===== config.mk =====
export PLATFORM = ihp-sg13g2
export DESIGN_NAME = qspi_bus_arbiter
export DESIGN_NICKNAME = d
export VERILOG_FILES = /design/src/rtl/qspi_arb_pkg.sv /design/src/rtl/qspi_arb_pad_mux.sv /design/src/rtl/qspi_bus_arbiter.sv
export SDC_FILE = /design/constraint.sdc
export NUM_CORES = 1
export LEC_CHECK = 0
export BUFFER_PORTS_ARGS = -buffer_cell sg13g2_buf_2
export CAP_MARGIN = 0
export CORE_AREA = 20 20 83 86
export CTS_CLUSTER_SIZE = 6
export DETAILED_ROUTE_END_ITERATION = 6
export DIE_AREA = 0 0 103 106
export GPL_TIMING_DRIVEN = 0
export PLACE_DENSITY = 0.69
export REMOVE_ABC_BUFFERS = 1
export SLEW_MARGIN = 20
export SYNTH_ARGS = -nofsm -noshare
export SYNTH_HDL_FRONTEND = slang
export SYNTH_SLANG_ARGS = --single-unit

===== constraint.sdc =====
create_clock -name clk_i -period 0.9 [get_ports clk_i]
set_input_delay 0.045 -clock clk_i [delete_from_list [all_inputs] [get_ports clk_i]]
set_output_delay 0.045 -clock clk_i [all_outputs]
set_load 0.02 [all_outputs]

===== src/rtl/qspi_arb_pkg.sv =====
// Shared types and constants for the QSPI pad arbiter.
package qspi_arb_pkg;

    // Arbiter FSM states
    typedef enum logic [1:0] {
        ST_IDLE   = 2'd0,
        ST_OWN_M0 = 2'd1,
        ST_OWN_M1 = 2'd2,
        ST_GUARD  = 2'd3
    } arb_state_t;

    // Current pad owner, encoded exactly as presented on owner_o
    typedef enum logic [1:0] {
        OWN_NONE = 2'b00,
        OWN_M0   = 2'b01,
        OWN_M1   = 2'b10
    } arb_owner_t;

    // Pad levels while nobody owns the bus: flash deselected, lines released
    localparam logic       IDLE_SCLK = 1'b0;
    localparam logic       IDLE_CS_N = 1'b1;
    localparam logic [3:0] IDLE_DATA = 4'h0;
    localparam logic [3:0] IDLE_OEN  = 4'hF;

    // Winner selection from IDLE; prio_m1 forces m1 on a tie, otherwise
    // the master that did not own the bus last wins the tie.
    function automatic arb_state_t idle_pick(input logic m0_req,
                                             input logic m1_req,
                                             input logic prio_m1,
                                             input logic last_m1);
        arb_state_t pick;
        if (m0_req && m1_req) begin
            if (prio_m1 || !last_m1) begin
                pick = ST_OWN_M1;
            end else begin
                pick = ST_OWN_M0;
            end
        end else if (m0_req) begin
            pick = ST_OWN_M0;
        end else if (m1_req) begin
            pick = ST_OWN_M1;
        end else begin
            pick = ST_IDLE;
        end
        return pick;
    endfunction

endpackage


===== src/rtl/qspi_arb_pad_mux.sv =====
// Combinational owner-to-pad steering. Only the owning master reaches the
// pads; with no owner the pads sit at deselected idle levels.
module qspi_arb_pad_mux
    import qspi_arb_pkg::*;
(
    input  arb_owner_t  owner,
    input  logic        m0_sclk,
    input  logic        m0_cs_n,
    input  logic [3:0]  m0_data_out,
    input  logic [3:0]  m0_oen,
    output logic [3:0]  m0_data_in,
    input  logic        m1_sclk,
    input  logic        m1_cs_n,
    input  logic [3:0]  m1_data_out,
    input  logic [3:0]  m1_oen,
    output logic [3:0]  m1_data_in,
    output logic        pad_sclk,
    output logic        pad_cs_n,
    output logic [3:0]  pad_data_out,
    output logic [3:0]  pad_oen,
    input  logic [3:0]  pad_data_in
);

    // Select pad drive and route pad input data to the owner only
    always_comb begin
        pad_sclk     = IDLE_SCLK;
        pad_cs_n     = IDLE_CS_N;
        pad_data_out = IDLE_DATA;
        pad_oen      = IDLE_OEN;
        m0_data_in   = 4'h0;
        m1_data_in   = 4'h0;
        case (owner)
            OWN_M0: begin
                pad_sclk     = m0_sclk;
                pad_cs_n     = m0_cs_n;
                pad_data_out = m0_data_out;
                pad_oen      = m0_oen;
                m0_data_in   = pad_data_in;
            end
            OWN_M1: begin
                pad_sclk     = m1_sclk;
                pad_cs_n     = m1_cs_n;
                pad_data_out = m1_data_out;
                pad_oen      = m1_oen;
                m1_data_in   = pad_data_in;
            end
            OWN_NONE: begin
                pad_sclk     = IDLE_SCLK;
                pad_cs_n     = IDLE_CS_N;
                pad_data_out = IDLE_DATA;
                pad_oen      = IDLE_OEN;
            end
            default: begin
                pad_sclk     = IDLE_SCLK;
                pad_cs_n     = IDLE_CS_N;
                pad_data_out = IDLE_DATA;
                pad_oen      = IDLE_OEN;
            end
        endcase
    end

endmodule


===== src/rtl/qspi_bus_arbiter.sv =====
// Two-master QSPI pad arbiter. Ownership changes only when the owner has
// dropped its request with CS high; a guard interval with the flash
// deselected separates consecutive owners.
module qspi_bus_arbiter
    import qspi_arb_pkg::*;
#(
    parameter int GUARD_CYCLES = 4,
    parameter int GUARD_W      = 3
) (
    input  logic        clk_i,
    input  logic        reset_i,
    input  logic        prio_m1_i,
    input  logic        m0_req_i,
    output logic        m0_gnt_o,
    input  logic        m0_sclk_i,
    input  logic        m0_cs_ni,
    input  logic [3:0]  m0_data_o_i,
    input  logic [3:0]  m0_oen_i,
    output logic [3:0]  m0_data_i_o,
    input  logic        m1_req_i,
    output logic        m1_gnt_o,
    input  logic        m1_sclk_i,
    input  logic        m1_cs_ni,
    input  logic [3:0]  m1_data_o_i,
    input  logic [3:0]  m1_oen_i,
    output logic [3:0]  m1_data_i_o,
    output logic        qspi_sclk_o,
    output logic        qspi_cs_no,
    output logic [3:0]  qspi_data_o,
    output logic [3:0]  qspi_data_oen,
    input  logic [3:0]  qspi_data_i,
    output logic        busy_o,
    output logic [1:0]  owner_o
);

    localparam bit               GUARD_EN   = (GUARD_CYCLES > 32'sd0);
    localparam logic [GUARD_W-1:0] GUARD_LOAD =
        GUARD_EN ? GUARD_W'(GUARD_CYCLES - 32'sd1) : {GUARD_W{1'b0}};
    localparam logic [GUARD_W-1:0] GUARD_ONE  = GUARD_W'(32'd1);
    localparam logic [GUARD_W-1:0] GUARD_ZERO = {GUARD_W{1'b0}};

    arb_state_t         state_r;
    arb_state_t         state_s;
    logic [GUARD_W-1:0] guard_r;
    logic [GUARD_W-1:0] guard_s;
    logic               last_m1_r;
    logic               last_m1_s;
    arb_owner_t         owner_r;
    logic               m0_gnt_r;
    logic               m1_gnt_r;
    logic               busy_r;

    // State, guard counter, fairness history and registered grant outputs
    always_ff @(posedge clk_i) begin
        if (reset_i) begin
            state_r   <= ST_IDLE;
            guard_r   <= GUARD_ZERO;
            last_m1_r <= 1'b1;
            owner_r   <= OWN_NONE;
            m0_gnt_r  <= 1'b0;
            m1_gnt_r  <= 1'b0;
            busy_r    <= 1'b0;
        end else begin
            state_r   <= state_s;
            guard_r   <= guard_s;
            last_m1_r <= last_m1_s;
            m0_gnt_r  <= (state_s == ST_OWN_M0);
            m1_gnt_r  <= (state_s == ST_OWN_M1);
            busy_r    <= (state_s != ST_IDLE);
            case (state_s)
                ST_OWN_M0: owner_r <= OWN_M0;
                ST_OWN_M1: owner_r <= OWN_M1;
                default:   owner_r <= OWN_NONE;
            endcase
        end
    end

    // Next-state logic: grant in IDLE, hold until clean release, then guard
    always_comb begin
        state_s   = state_r;
        guard_s   = guard_r;
        last_m1_s = last_m1_r;
        case (state_r)
            ST_IDLE: begin
                state_s = idle_pick(m0_req_i, m1_req_i, prio_m1_i, last_m1_r);
            end
            ST_OWN_M0: begin
                if (!m0_req_i && m0_cs_ni) begin
                    last_m1_s = 1'b0;
                    if (GUARD_EN) begin
                        state_s = ST_GUARD;
                        guard_s = GUARD_LOAD;
                    end else begin
                        state_s = ST_IDLE;
                    end
                end else begin
                    state_s = ST_OWN_M0;
                end
            end
            ST_OWN_M1: begin
                if (!m1_req_i && m1_cs_ni) begin
                    last_m1_s = 1'b1;
                    if (GUARD_EN) begin
                        state_s = ST_GUARD;
                        guard_s = GUARD_LOAD;
                    end else begin
                        state_s = ST_IDLE;
                    end
                end else begin
                    state_s = ST_OWN_M1;
                end
            end
            ST_GUARD: begin
                if (guard_r == GUARD_ZERO) begin
                    state_s = ST_IDLE;
                end else begin
                    guard_s = guard_r - GUARD_ONE;
                end
            end
            default: begin
                state_s = ST_IDLE;
                guard_s = GUARD_ZERO;
            end
        endcase
    end

    assign m0_gnt_o = m0_gnt_r;
    assign m1_gnt_o = m1_gnt_r;
    assign busy_o   = busy_r;
    assign owner_o  = owner_r;

    qspi_arb_pad_mux u_pad_mux (
        .owner        (owner_r),
        .m0_sclk      (m0_sclk_i),
        .m0_cs_n      (m0_cs_ni),
        .m0_data_out  (m0_data_o_i),
        .m0_oen       (m0_oen_i),
        .m0_data_in   (m0_data_i_o),
        .m1_sclk      (m1_sclk_i),
        .m1_cs_n      (m1_cs_ni),
        .m1_data_out  (m1_data_o_i),
        .m1_oen       (m1_oen_i),
        .m1_data_in   (m1_data_i_o),
        .pad_sclk     (qspi_sclk_o),
        .pad_cs_n     (qspi_cs_no),
        .pad_data_out (qspi_data_o),
        .pad_oen      (qspi_data_oen),
        .pad_data_in  (qspi_data_i)
    );

endmodule


**Yosys cells after proc, flatten, opt, wreduce, memory -nomap -nowiden**

Index checks and enable logic that the tools add are counted.

- Bits of input ports: 29
- Register bits: 11
- Logic and storage cells: 54

- Eq/ne operators: 10
- Add/sub/neg operators: 1
- Multiplexer cells: 22
- Reduce and logical (&&, ||, !) cells: 14

Operator list:

| cell | number |
|---|---|
| $pmux 4 s2 | 2 |
| $mux 2 | 6 |
| $mux 3 | 3 |
| $pmux 3 s3 | 1 |
| $eq 2x2->1 const B | 4 |
| $mux 4 | 2 |
| $pmux 2 s4 | 1 |
| $eq 2x1->1 const B | 3 |
| $ne 2x2->1 const B | 3 |
| $pmux 1 s2 | 3 |
| $pmux 2 s2 | 1 |
| $reduce_and 4->1 | 1 |
| $reduce_bool 2->1 | 2 |
| $logic_and 1x1->1 | 3 |
| $logic_not 1->1 | 3 |
| $logic_not 3->1 | 1 |
| $mux 1 | 3 |
| $reduce_and 3->1 | 1 |
| $reduce_bool 3->1 | 1 |
| $sub 3x1->3 const B | 1 |
| $logic_not 2->1 | 1 |
| $logic_or 1x1->1 | 1 |

**Logic depth before layout (Yosys ltp)**

Gate-level depths: netlist of the first run.

- Depth in word-level cells: 7
- Mapped depth: 4
- Depth with buffers taken out: 4

**Hierarchy**

A second synthesis of the first run with hierarchy kept.

- Cell total of the unflattened synthesis: 96
- Area, all modules: 1331.6 µm²

By module, submodules not included:

| module | area each (µm²) | instances | cells an instance |
|---|---|---|---|
| qspi_bus_arbiter | 979.8 | 1 | 55 |
| qspi_arb_pad_mux | 351.8 | 1 | 41 |

**Least setup slack after synthesis of the first run**

No wires, ideal clock.

- Path type: register to register
- From: register guard_r[0]
- To: register guard_r[1]
- Stages on the path, launching flop included: 5
- Path slack: 0.007 ns
- Required time: 0.766 ns
- Arrival time: 0.759 ns
- Setup time: 0.134 ns
- Cell sequence: dfrbpq_1 > or3_1 > a221oi_1 > nand2b_1 > a221oi_1

- Word-level cells in the longest chain between the ends: 3
- Elaborated cells between the ends (all ways): 6

Ends and longest elaborated chain:

| item | line | text |
|---|---|---|
| start, declared | qspi_bus_arbiter.sv:44 | `logic [GUARD_W-1:0] guard_r;` |
| start signal, assigned | qspi_bus_arbiter.sv:65 | `guard_r <= guard_s;` |
| $sub 3x1->3 / $logic_not 3->1 (equally long branches) | qspi_bus_arbiter.sv:117, qspi_bus_arbiter.sv:114 |  |
| $mux 3 / $ne 2x2->1 (equally long branches) | n/a |  |
| $pmux 3 s3 / $reduce_and 4->1 (equally long branches) | n/a |  |

Parallel ways exist; a longest one is shown, timed or not. The select of a mux whose other input is x is not followed.
A chain may end at the register's enable or synchronous reset.

**Worst setup path in the final report of the first run**

- From: register guard_r[1]
- To: register guard_r[2]

The elaborated chain is that of the path after synthesis.

==> results of run 1 <==
stage by stage:
step / hold WS [ns] / power [mW] / util [%] / worst slack, ns
after floorplan: 0.101 / 0.983 / - / 0.00695
final: 0.0362 / 1.46 / 55.8 / -0.0404
after CTS: 0.0332 / 1.37 / 50.9 / 0.0000311
after global routing: 0.0244 / 1.53 / 55.8 / -0.0864
after detailed placement: 0.227 / 1.16 / 47.8 / -0.115
after global placement: 0.222 / 1.14 / 47.0 / -0.103
logic make-up after synthesis:
| kind of cell | Yosys count |
|---|---|
| AOI/OAI and AO/OA | 24 |
| DFF | 11 |
| buffers and inverters | 22 |
| other | 1 |
| and+or+nand+nor | 36 |
synth_stat cells (all sizes together):
cell type  number  area [um2]
tiehi           1        7.26
and2           13         118
nand2           2        14.5
inv            20         109
o21ai           4        36.3
nor3            3        27.2
nor2b           4        36.3
a21o            1        12.7
or2             1        9.07
buf             2        14.5
a21oi           4        36.3
nor2            7        50.8
nand2b          1        9.07
a22oi          12         130
a221oi          3        43.5
or3             1        12.7
dfrbpq         11         539
nand3b          2        25.4
nand3           1        9.07
and3            1        12.7
state kept, by name, summed over array words and instances (netlist names):
signal and flops:
last_m1_r 1, owner_o 2, m1_gnt_o 1, busy_o 1
state_r 2, m0_gnt_o 1, guard_r 3
power groups by stage:
stage | logic, mW | clock network [mW] | registers (mW)
floorplan | 0.207 | 0 | 0.776
global placement | 0.380 | 0 | 0.763
global route | 0.563 | 0.203 | 0.761
CTS | 0.433 | 0.186 | 0.753
detailed placement | 0.395 | 0 | 0.765
finish | 0.528 | 0.179 | 0.757
area by class of cell:
cell class	instances	area (um2)
timing repair buffer	68	702
fill	216	1670
clock buffer	3	27.2
inverter	20	109
clock inverter	1	5.44
tie	11	79.8
sequential	11	552
multi-input combinational	60	630
placed cells by master, fill, tap and decap left out:
| master | n |
|---|---|
| a21o_1 | 1 |
| nand3b_1 | 2 |
| and3_1 | 1 |
| nor2_1 | 4 |
| nor3_1 | 2 |
| nand2_1 | 2 |
| a221oi_1 | 3 |
| dfrbpq_2 | 7 |
| nand3_1 | 1 |
| o21ai_1 | 4 |
| inv_1 | 21 |
| or2_1 | 1 |
| dfrbpq_1 | 4 |
| nand2b_1 | 1 |
| and2_1 | 13 |
| a21oi_1 | 1 |
| nor2b_2 | 3 |
| buf_1 | 9 |
| nor2b_1 | 1 |
| nor3_2 | 1 |
| or3_1 | 1 |
| nor2_2 | 3 |
| a21oi_2 | 3 |
| buf_2 | 55 |
| a22oi_1 | 12 |
| tiehi | 11 |
| buf_8 | 7 |
worst max-delay path, delay by kind of cell (launching register included):
| family | cells | cell delay, ns |
|---|---|---|
| flip-flops | 1 | 0.20 |
| AND/OR/NAND/NOR | 2 | 0.20 |
| AO/OA/AOI/OAI | 2 | 0.20 |
| buffers and inverters | 2 | 0.22 |
worst paths after layout:
check / depth (start not counted) / to / start
worst max-delay path: 6 / guard_r[2] / guard_r[1]
worst min-delay path: 2 / guard_r[1] / reset_i
worst max register to register: 6 / guard_r[2] / guard_r[1]
worst min register to register: 2 / guard_r[2] / guard_r[2]
per-layer routing:
metal / vias to the layer above / part of all wire (%)
Metal1: 468 / -
Metal3: 10 / 49
Metal2: 382 / 49
Metal4: 0 / 1.8
Metal5: - / 0
what timing repair did:
item / 4_1_cts / 5_1_grt
setup buffers: 7 / 6
resized for setup: 11 / 20
setup endpoints to repair: 16 / 27
pin swaps: 3 / 14
hold buffers: 0 / 0
==> impl_metrics.toml, run 1 <==
[global_route]
metal4_usage_pct = 0.230
grt_busiest_layer = "Metal2"
gr-usage-metal2_pct = 10.9
grt_pass1_wl_um = 5580
track_usage_pct = 4.80
groute.layer.metal3.usage_pct = 8.39
grt_overflow = 0
grt_pass1_vias = 864
grt_max_degree = 9
antenna_found_initial = 0

[pwr]
p_leak_nw = 121
p_int_mw = 1.06
clkPwrFrac_pct = 12.2
switching_share_pct = 27.5
power.switching_uw = 403
powerDensity_nw_per_um2 = 696
pwr-share-comb_pct = 36.1
peakVddDrop_mv = 7.95
power_frac_seq_pct = 51.7

[clocking]
ctsLongestPathBuffers = 2
cts_inserted_buffers = 3
cts_root_buf = "buf_2"
clk_pin_slew_worst_paths_ns = 0.07
cts.sinks = 11
cts.htree.levels = 1
clock_latency_ns = 0.17
cts_tree = "built"

[cells_and_area]
n_antenna_cell = 0
area_growth_pct = 67.9
final_nets = 204
fin_area_um2 = 2100
post_route_cells_drive_above_1_share_pct = 45.4
fin_cells = 174

[route]
wl_per_cell_um = 23.5
drc = 0
drt-pass1-iter-count = 4
wl_um = 4090
metal4_length_um = 75
vias_per_cell = 4.94
drtAntennaViolNets = 0
metal3WireLength_um = 2010
vias = 860
routedLengthmetal2_um = 2010
drtIter0Drc = 54

[worst_setup_path]
crit_path_frequent_cell = "buf_2"
arrival_ns = 1.00
startpoint_type = "flip-flop"
end_kind = "flip-flop"
cp_max_fo = 4
slowest_delay_ns = 0.20
r2r_slack_ns = -0.04
criticalPathCategory = "flip-flop to flip-flop"
worstPathRequired_ns = 0.96
path_cells = "or3_1, a221oi_1, buf_2, buf_2, nor2_2, a21oi_2"
critPathSlowestCell = "dfrbpq_2"

[floorplanning]
rows = 16
die-area_um2 = 10900
coreArea_um2 = 3770
die_w_um = 103
ios = 52
start_util_pct = 33.2
die_y_um = 106
taps = 0

[synthesis]
synth_compound_area_share_pct = 20.7
ys_seq_area_share_pct = 43.0
synth_simple_gate_area_share_pct = 25.9
synth_xor_area_share_pct = 0
synthesis.area_um2 = 1250
netlist_instances = 94
synth_comb_area_leader = "simple AND/OR/NAND/NOR gates"
ys_warn_count = 1
synthMuxAreaShare_pct = 0
avgSynthCellArea_um2 = 13.3
ys_ff_latch = 11
synth_cell_type_count = 20

[placed_design]
placed_cells = 157
io_buffer_count = 51
place.gp.congestion = 0.619
dpl.hpwl_um = 3070
postPlaceCellArea_um2 = 1800

[sta]
setup_slack_ns = -0.0404
hold_violations = 0
slew_headroom_pct = 93.8
drv_fanout = 0
min_period_over_period_pct = 104
worstMarginPinSlew_ns = 0.156
final.setup_skew_ns = 0.00947
rsz0062_at_grt = "true"
setup-violations-final = 6
max_freq_mhz = 1060
drv_slew = 0
min_period_ns = 0.940
setup-tns-final_ns = -0.120

[worst_hold_path]
min_path_type = "input port to flip-flop"

[run_status]
violations = "setup timing"
status = "finished, violations left"

[job]
cap_violations = 0
Note: power is estimated with default switching activity, not from simulation.
==> run 2: changes to the inputs <==
SKIP_LAST_GASP = 1   (was not set)
==> run 2 against run 1 <==
Against the previous run:
- the flow still finishes with violations (setup timing)
- sequential power barely moved
- count of clock-buffer cells in the layout unchanged
- wire length is 2.7% lower
- die area stayed put
- global-route usage unchanged
- worst setup slack did not move
- power down 0.83%
- clock power about the same
- final area shrank 0.69%
- via count decreased by 2.0%
- non-clock buffer count stayed put
==> impl_metrics.toml, run 2 (synthesis results as in run 1) <==
[run_status]
status = "finished, violations left"
violations = "setup timing"

[clocking]
clock_latency_ns = 0.17
cts_inserted_buffers = 3
cts.sinks = 11
hold_buffers = 0
ctsLongestPathBuffers = 2
clk_pin_slew_worst_paths_ns = 0.07
cts.htree.levels = 1
cts_tree = "built"
cts_root_buf = "buf_2"

[sta]
min_period_ns = 0.940
hold_violations = 0
setup-violations-final = 6
max_freq_mhz = 1060
setup_slack_ns = -0.0404
drv_slew = 0
slew_headroom_pct = 93.8
worstMarginPinSlew_ns = 0.156
min_period_over_period_pct = 104
final.setup_skew_ns = 0.00947
rsz0062_at_grt = "true"
drv_fanout = 0

[worst_setup_path]
r2r_cells = 6
startpoint_type = "flip-flop"
arrival_ns = 1.00
r2r_slack_ns = -0.04
worstPathRequired_ns = 0.96
r2r_end = "guard_r[2]"
end_kind = "flip-flop"
cp_max_fo = 4
criticalPathCategory = "flip-flop to flip-flop"
rr_startpoint = "guard_r[1]"

[route]
drc = 0
vias = 843
wl_per_cell_um = 22.9
wl_um = 3980
drt-pass1-iter-count = 4
drtIter0Drc = 44
drtAntennaViolNets = 0
vias_per_cell = 4.84

[placed_design]
place.gp.congestion = 0.619
dpl.hpwl_um = 3070
io_buffer_count = 51

[worst_hold_path]
holdPathStages = 2
holdPathEnd = "guard_r[1]"
worstHoldStart = "reset_i"
min_path_type = "input port to flip-flop"

[cells_and_area]
final_common_cell = "buf_2"
area_growth_pct = 66.7
final_cell_mix = "56 x buf_2, 21 x inv_1, 13 x and2_1, 12 x a22oi_1, 11 x tiehi"
post_route_cells_drive_above_1_share_pct = 45.4
final_nets = 204
largest_reg_flops = 3
n_antenna_cell = 0
fin_util_pct = 55.4
largest_register = "guard_r"

[pwr]
power_frac_seq_pct = 52.1
powerDensity_nw_per_um2 = 695
peakVddDrop_mv = 7.95
power.switching_uw = 399
clkPwrFrac_pct = 12.3
pwr-share-comb_pct = 35.5
p_int_mw = 1.05
p_leak_nw = 122
switching_share_pct = 27.4
fin_total_pwr_mw = 1.45

[floorplanning]
die_w_um = 103
die-area_um2 = 10900
coreArea_um2 = 3770
die_y_um = 106
rows = 16
start_util_pct = 33.2
taps = 0
ios = 52

[global_route]
grt_pass1_wl_um = 5580
antenna_found_initial = 0
track_usage_pct = 4.80
grt_pass1_vias = 864
grt_overflow = 0
grt_max_degree = 9

[job]
cap_violations = 0
==> run 2: how the worst max path moves through the flow <==
stage          slack [ns]  startpoint             end
4_1_cts            -0.002  owner_o[1]  qspi_data_o[2]
3_3_place_gp        -0.10  guard_r[0]        m1_gnt_o
3_5_place_dp        -0.12  guard_r[0]      guard_r[1]
5_1_grt             -0.09  guard_r[1]      guard_r[2]
6_report            -0.04  guard_r[1]      guard_r[2]
2_1_floorplan       0.007  guard_r[0]      guard_r[1]
==> run 2: repair_timing <==
item | 4_1_cts | 5_1_grt
setup buffers | 7 | 6
endpoints found under the setup margin | 16 | 27
pin swaps | 3 | 13
gates resized for setup | 10 | 20
==> run 2: metal layers <==
metal / share of wire, % / GRT usage, % / wire, um / up-vias
Metal5: 0 / 0 / 0 / -
Metal4: 1.9 / 0.230 / 75 / 0
Metal3: 50 / 8.39 / 1980 / 10
Metal2: 48 / 10.9 / 1920 / 365
Metal1: - / - / - / 468
==> run 2: final cells by class <==
class	count	area [um2]
sequential	11	552
inverter	20	109
timing repair buffer	68	688
tie	11	79.8
multi-input combinational	60	630
clock inverter	1	5.44
clock buffer	3	27.2
fill	215	1680
==> run 2: power by group through the flow <==
stage               sequential, mW  combinational (mW)  clock (mW)
CTS                          0.753               0.432       0.186
global placement             0.763               0.380           0
finish                       0.757               0.516       0.179
floorplan                    0.776               0.207           0
global route                 0.761               0.553       0.203
detailed placement           0.765               0.395           0
==> run 2: critical path, stage by stage (launching register included) <==
cell and delay, ns:
dfrbpq_2 0.20, or3_1 0.17, a221oi_1 0.15, buf_2 0.13, buf_2 0.09, nor2_2 0.03, a21oi_2 0.05
==> run 2: metrics by stage <==
| step | worst slack (ns) | area, um2 | cells | setup TNS, ns | hold WS (ns) |
|---|---|---|---|---|---|
| floorplan | 0.00695 | 1310 | 102 | 0 | 0.101 |
| global route | -0.0864 | 2090 | 174 | -0.742 | 0.0244 |
| detailed placement | -0.115 | 1800 | 157 | -0.529 | 0.227 |
| CTS | -0.00191 | 1920 | 168 | -0.00191 | 0.0332 |
| finish | -0.0404 | 2090 | 174 | -0.120 | 0.0362 |
| global placement | -0.103 | 1770 | 153 | -0.926 | 0.222 |
==> run 3: changes to the inputs <==
CTS_BUF_LIST = sg13g2_buf_4   (was not set)
HOLD_SLACK_MARGIN = 0.05   (was not set)
==> run 3 against run 2 <==
Against the previous run:
- count of clock-buffer cells in the layout is the same
- non-clock buffer count rose by 2
- final area about the same
- worst hold slack improved by 0.14 ns
- wire length shrank 1.4%
- critical path depth did not move
- largest cell class unchanged
- via count up 3.4%
- the run still ends with setup timing unresolved
- critical endpoint unchanged
==> impl_metrics.toml, run 3 (synthesis results as in run 1) <==
[placed_design]
placed_cells = 157
dpl.hpwl_um = 3070
place.gp.congestion = 0.619
dpl_worst_slack_ns = -0.115
postPlaceCellArea_um2 = 1800
io_buffer_count = 51

[worst_setup_path]
r2r_slack_ns = -0.03
critPathSlowestCell = "dfrbpq_2"
cp_max_fo = 4
arrival_ns = 0.99
crit_path_frequent_cell = "buf_2"
critPathLaunch = "guard_r[1]"
endpoint = "guard_r[2]"
rr_startpoint = "guard_r[1]"
end_kind = "flip-flop"
path_cells = "or3_1, a221oi_1, buf_2, buf_2, nor2_2, a21oi_2"
startpoint_type = "flip-flop"
r2r_cells = 6
slowest_delay_ns = 0.19
worstPathRequired_ns = 0.96
criticalPathCategory = "flip-flop to flip-flop"
r2r_end = "guard_r[2]"

[pwr]
p_leak_nw = 120
p_int_mw = 1.10
clkPwrFrac_pct = 15.9
power.switching_uw = 400
switching_share_pct = 26.6
power_frac_seq_pct = 50.7
peakVddDrop_mv = 8.91
pwr-share-comb_pct = 33.4
powerDensity_nw_per_um2 = 718

[sta]
drv_slew = 0
min_period_over_period_pct = 103
slew_headroom_pct = 90.8
final.setup_skew_ns = 0.00555
worstMarginPinSlew_ns = 0.231
setup-violations-final = 6
drv_fanout = 0
min_period_ns = 0.927
setup_slack_ns = -0.0274
max_freq_mhz = 1080
hold_violations = 0
rsz0062_at_grt = "true"

[clocking]
cts_root_buf = "buf_4"
clock_latency_ns = 0.17
clk_pin_slew_worst_paths_ns = 0.05
cts.sinks = 11
ctsLongestPathBuffers = 2
cts_inserted_buffers = 3
cts.htree.levels = 1
cts_tree = "built"

[floorplanning]
rows = 16
die_y_um = 106
start_util_pct = 33.2
die-area_um2 = 10900
ios = 52
taps = 0
die_w_um = 103
coreArea_um2 = 3770

[cells_and_area]
fill_cells = 218
final_cell_mix = "53 x buf_2, 21 x inv_1, 13 x and2_1, 12 x a22oi_1, 12 x buf_1"
largest_register = "guard_r"
fin_area_um2 = 2090
largest_reg_flops = 3
n_antenna_cell = 0
fin_cells = 176
post_route_cells_drive_above_1_share_pct = 43.2
final_common_cell = "buf_2"
area_growth_pct = 66.9
final_nets = 206

[route]
vias_per_cell = 4.95
drtAntennaViolNets = 0
routedLengthmetal2_um = 1890
wl_per_cell_um = 22.3
wl_um = 3920
metal3WireLength_um = 2010
drt-pass1-iter-count = 4
drc = 0
drtIter0Drc = 36
metal4_length_um = 24
vias = 872

[global_route]
grt_pass1_vias = 845
track_usage_pct = 4.68
antenna_found_initial = 0
grt_max_degree = 9
grt_pass1_wl_um = 5470
grt_overflow = 0

[run_status]
status = "finished, violations left"
violations = "setup timing"

[job]
cap_violations = 0

[worst_hold_path]
min_path_type = "input port to flip-flop"
-- run 3: cell count changes in the layout (fill, tap and decap cells not counted) --
cell           delta
buf_2             -3
dlygate4sd3_1     +1
buf_8             -2
a21oi_2           -1
buf_4             +3
buf_1             +3
a21oi_1           +1
-- run 3: worst min path at each step --
stage / cells past startpoint / end / slack [ns] / startpoint
floorplan: 1 / guard_r[1] / 0.10 / reset_i
global placement: 2 / state_r[1] / 0.22 / reset_i
detailed placement: 2 / guard_r[1] / 0.23 / reset_i
CTS: 3 / state_r[0] / 0.15 / m0_req_i
global route: 3 / state_r[0] / 0.19 / m1_cs_ni
finish: 4 / last_m1_r / 0.18 / m1_cs_ni
-- run 3: repair_timing --
action                                 CTS  global route
hold buffers                             1             0
setup endpoints to repair               16            27
pin swaps                                3            11
setup buffers                            5             9
endpoints found under the hold margin    3             0
resized for setup                        7            20
-- run 3: per-stage QoR --
| stage | power (mW) | setup TNS [ns] | utilization [%] | hold slack, ns |
|---|---|---|---|---|
| finish | 1.50 | -0.0942 | 55.4 | 0.179 |
| global route | 1.56 | -0.594 | 55.4 | 0.190 |
| CTS | 1.42 | 0 | 51.0 | 0.153 |
| detailed placement | 1.16 | -0.529 | 47.8 | 0.227 |
| global placement | 1.14 | -0.926 | 47.0 | 0.222 |
| floorplan | 0.983 | 0 | - | 0.101 |
-- run 3: cell type report --
| type | instances | area (um2) | area share, % |
|---|---|---|---|
| Tie cell | 11 | 79.8 | 3.82 |
| Multi-Input combinational cell | 60 | 624 | 29.8 |
| Timing Repair Buffer | 70 | 679 | 32.4 |
| Clock inverter | 1 | 5.44 | 0.260 |
| Clock buffer | 3 | 43.5 | 2.08 |
| Inverter | 20 | 109 | 5.20 |
| Sequential cell | 11 | 552 | 26.4 |
-- run 3: power groups by stage --
| stage | sequential (mW) | clock [mW] | combinational [mW] |
|---|---|---|---|
| after floorplan | 0.776 | 0 | 0.207 |
| after global placement | 0.763 | 0 | 0.380 |
| after detailed placement | 0.765 | 0 | 0.395 |
| after CTS | 0.758 | 0.245 | 0.422 |
| after global routing | 0.766 | 0.258 | 0.539 |
| final | 0.762 | 0.238 | 0.502 |
-- run 3: worst max-delay path, delay by kind of cell, from the launching register on --
family | cells | cell delay [ns]
AND/OR/NAND/NOR | 2 | 0.19
flip-flops | 1 | 0.19
AO/OA/AOI/OAI | 2 | 0.20
buffers and inverters | 2 | 0.22
-- run 3: routing by layer --
metal   GRT usage [%]  part of all wire (%)  vias up
Metal3           8.26                    51        8
Metal5              0                     0        -
Metal1              -                     -      474
Metal4              0                  0.61        0
Metal2           10.8                    48      390
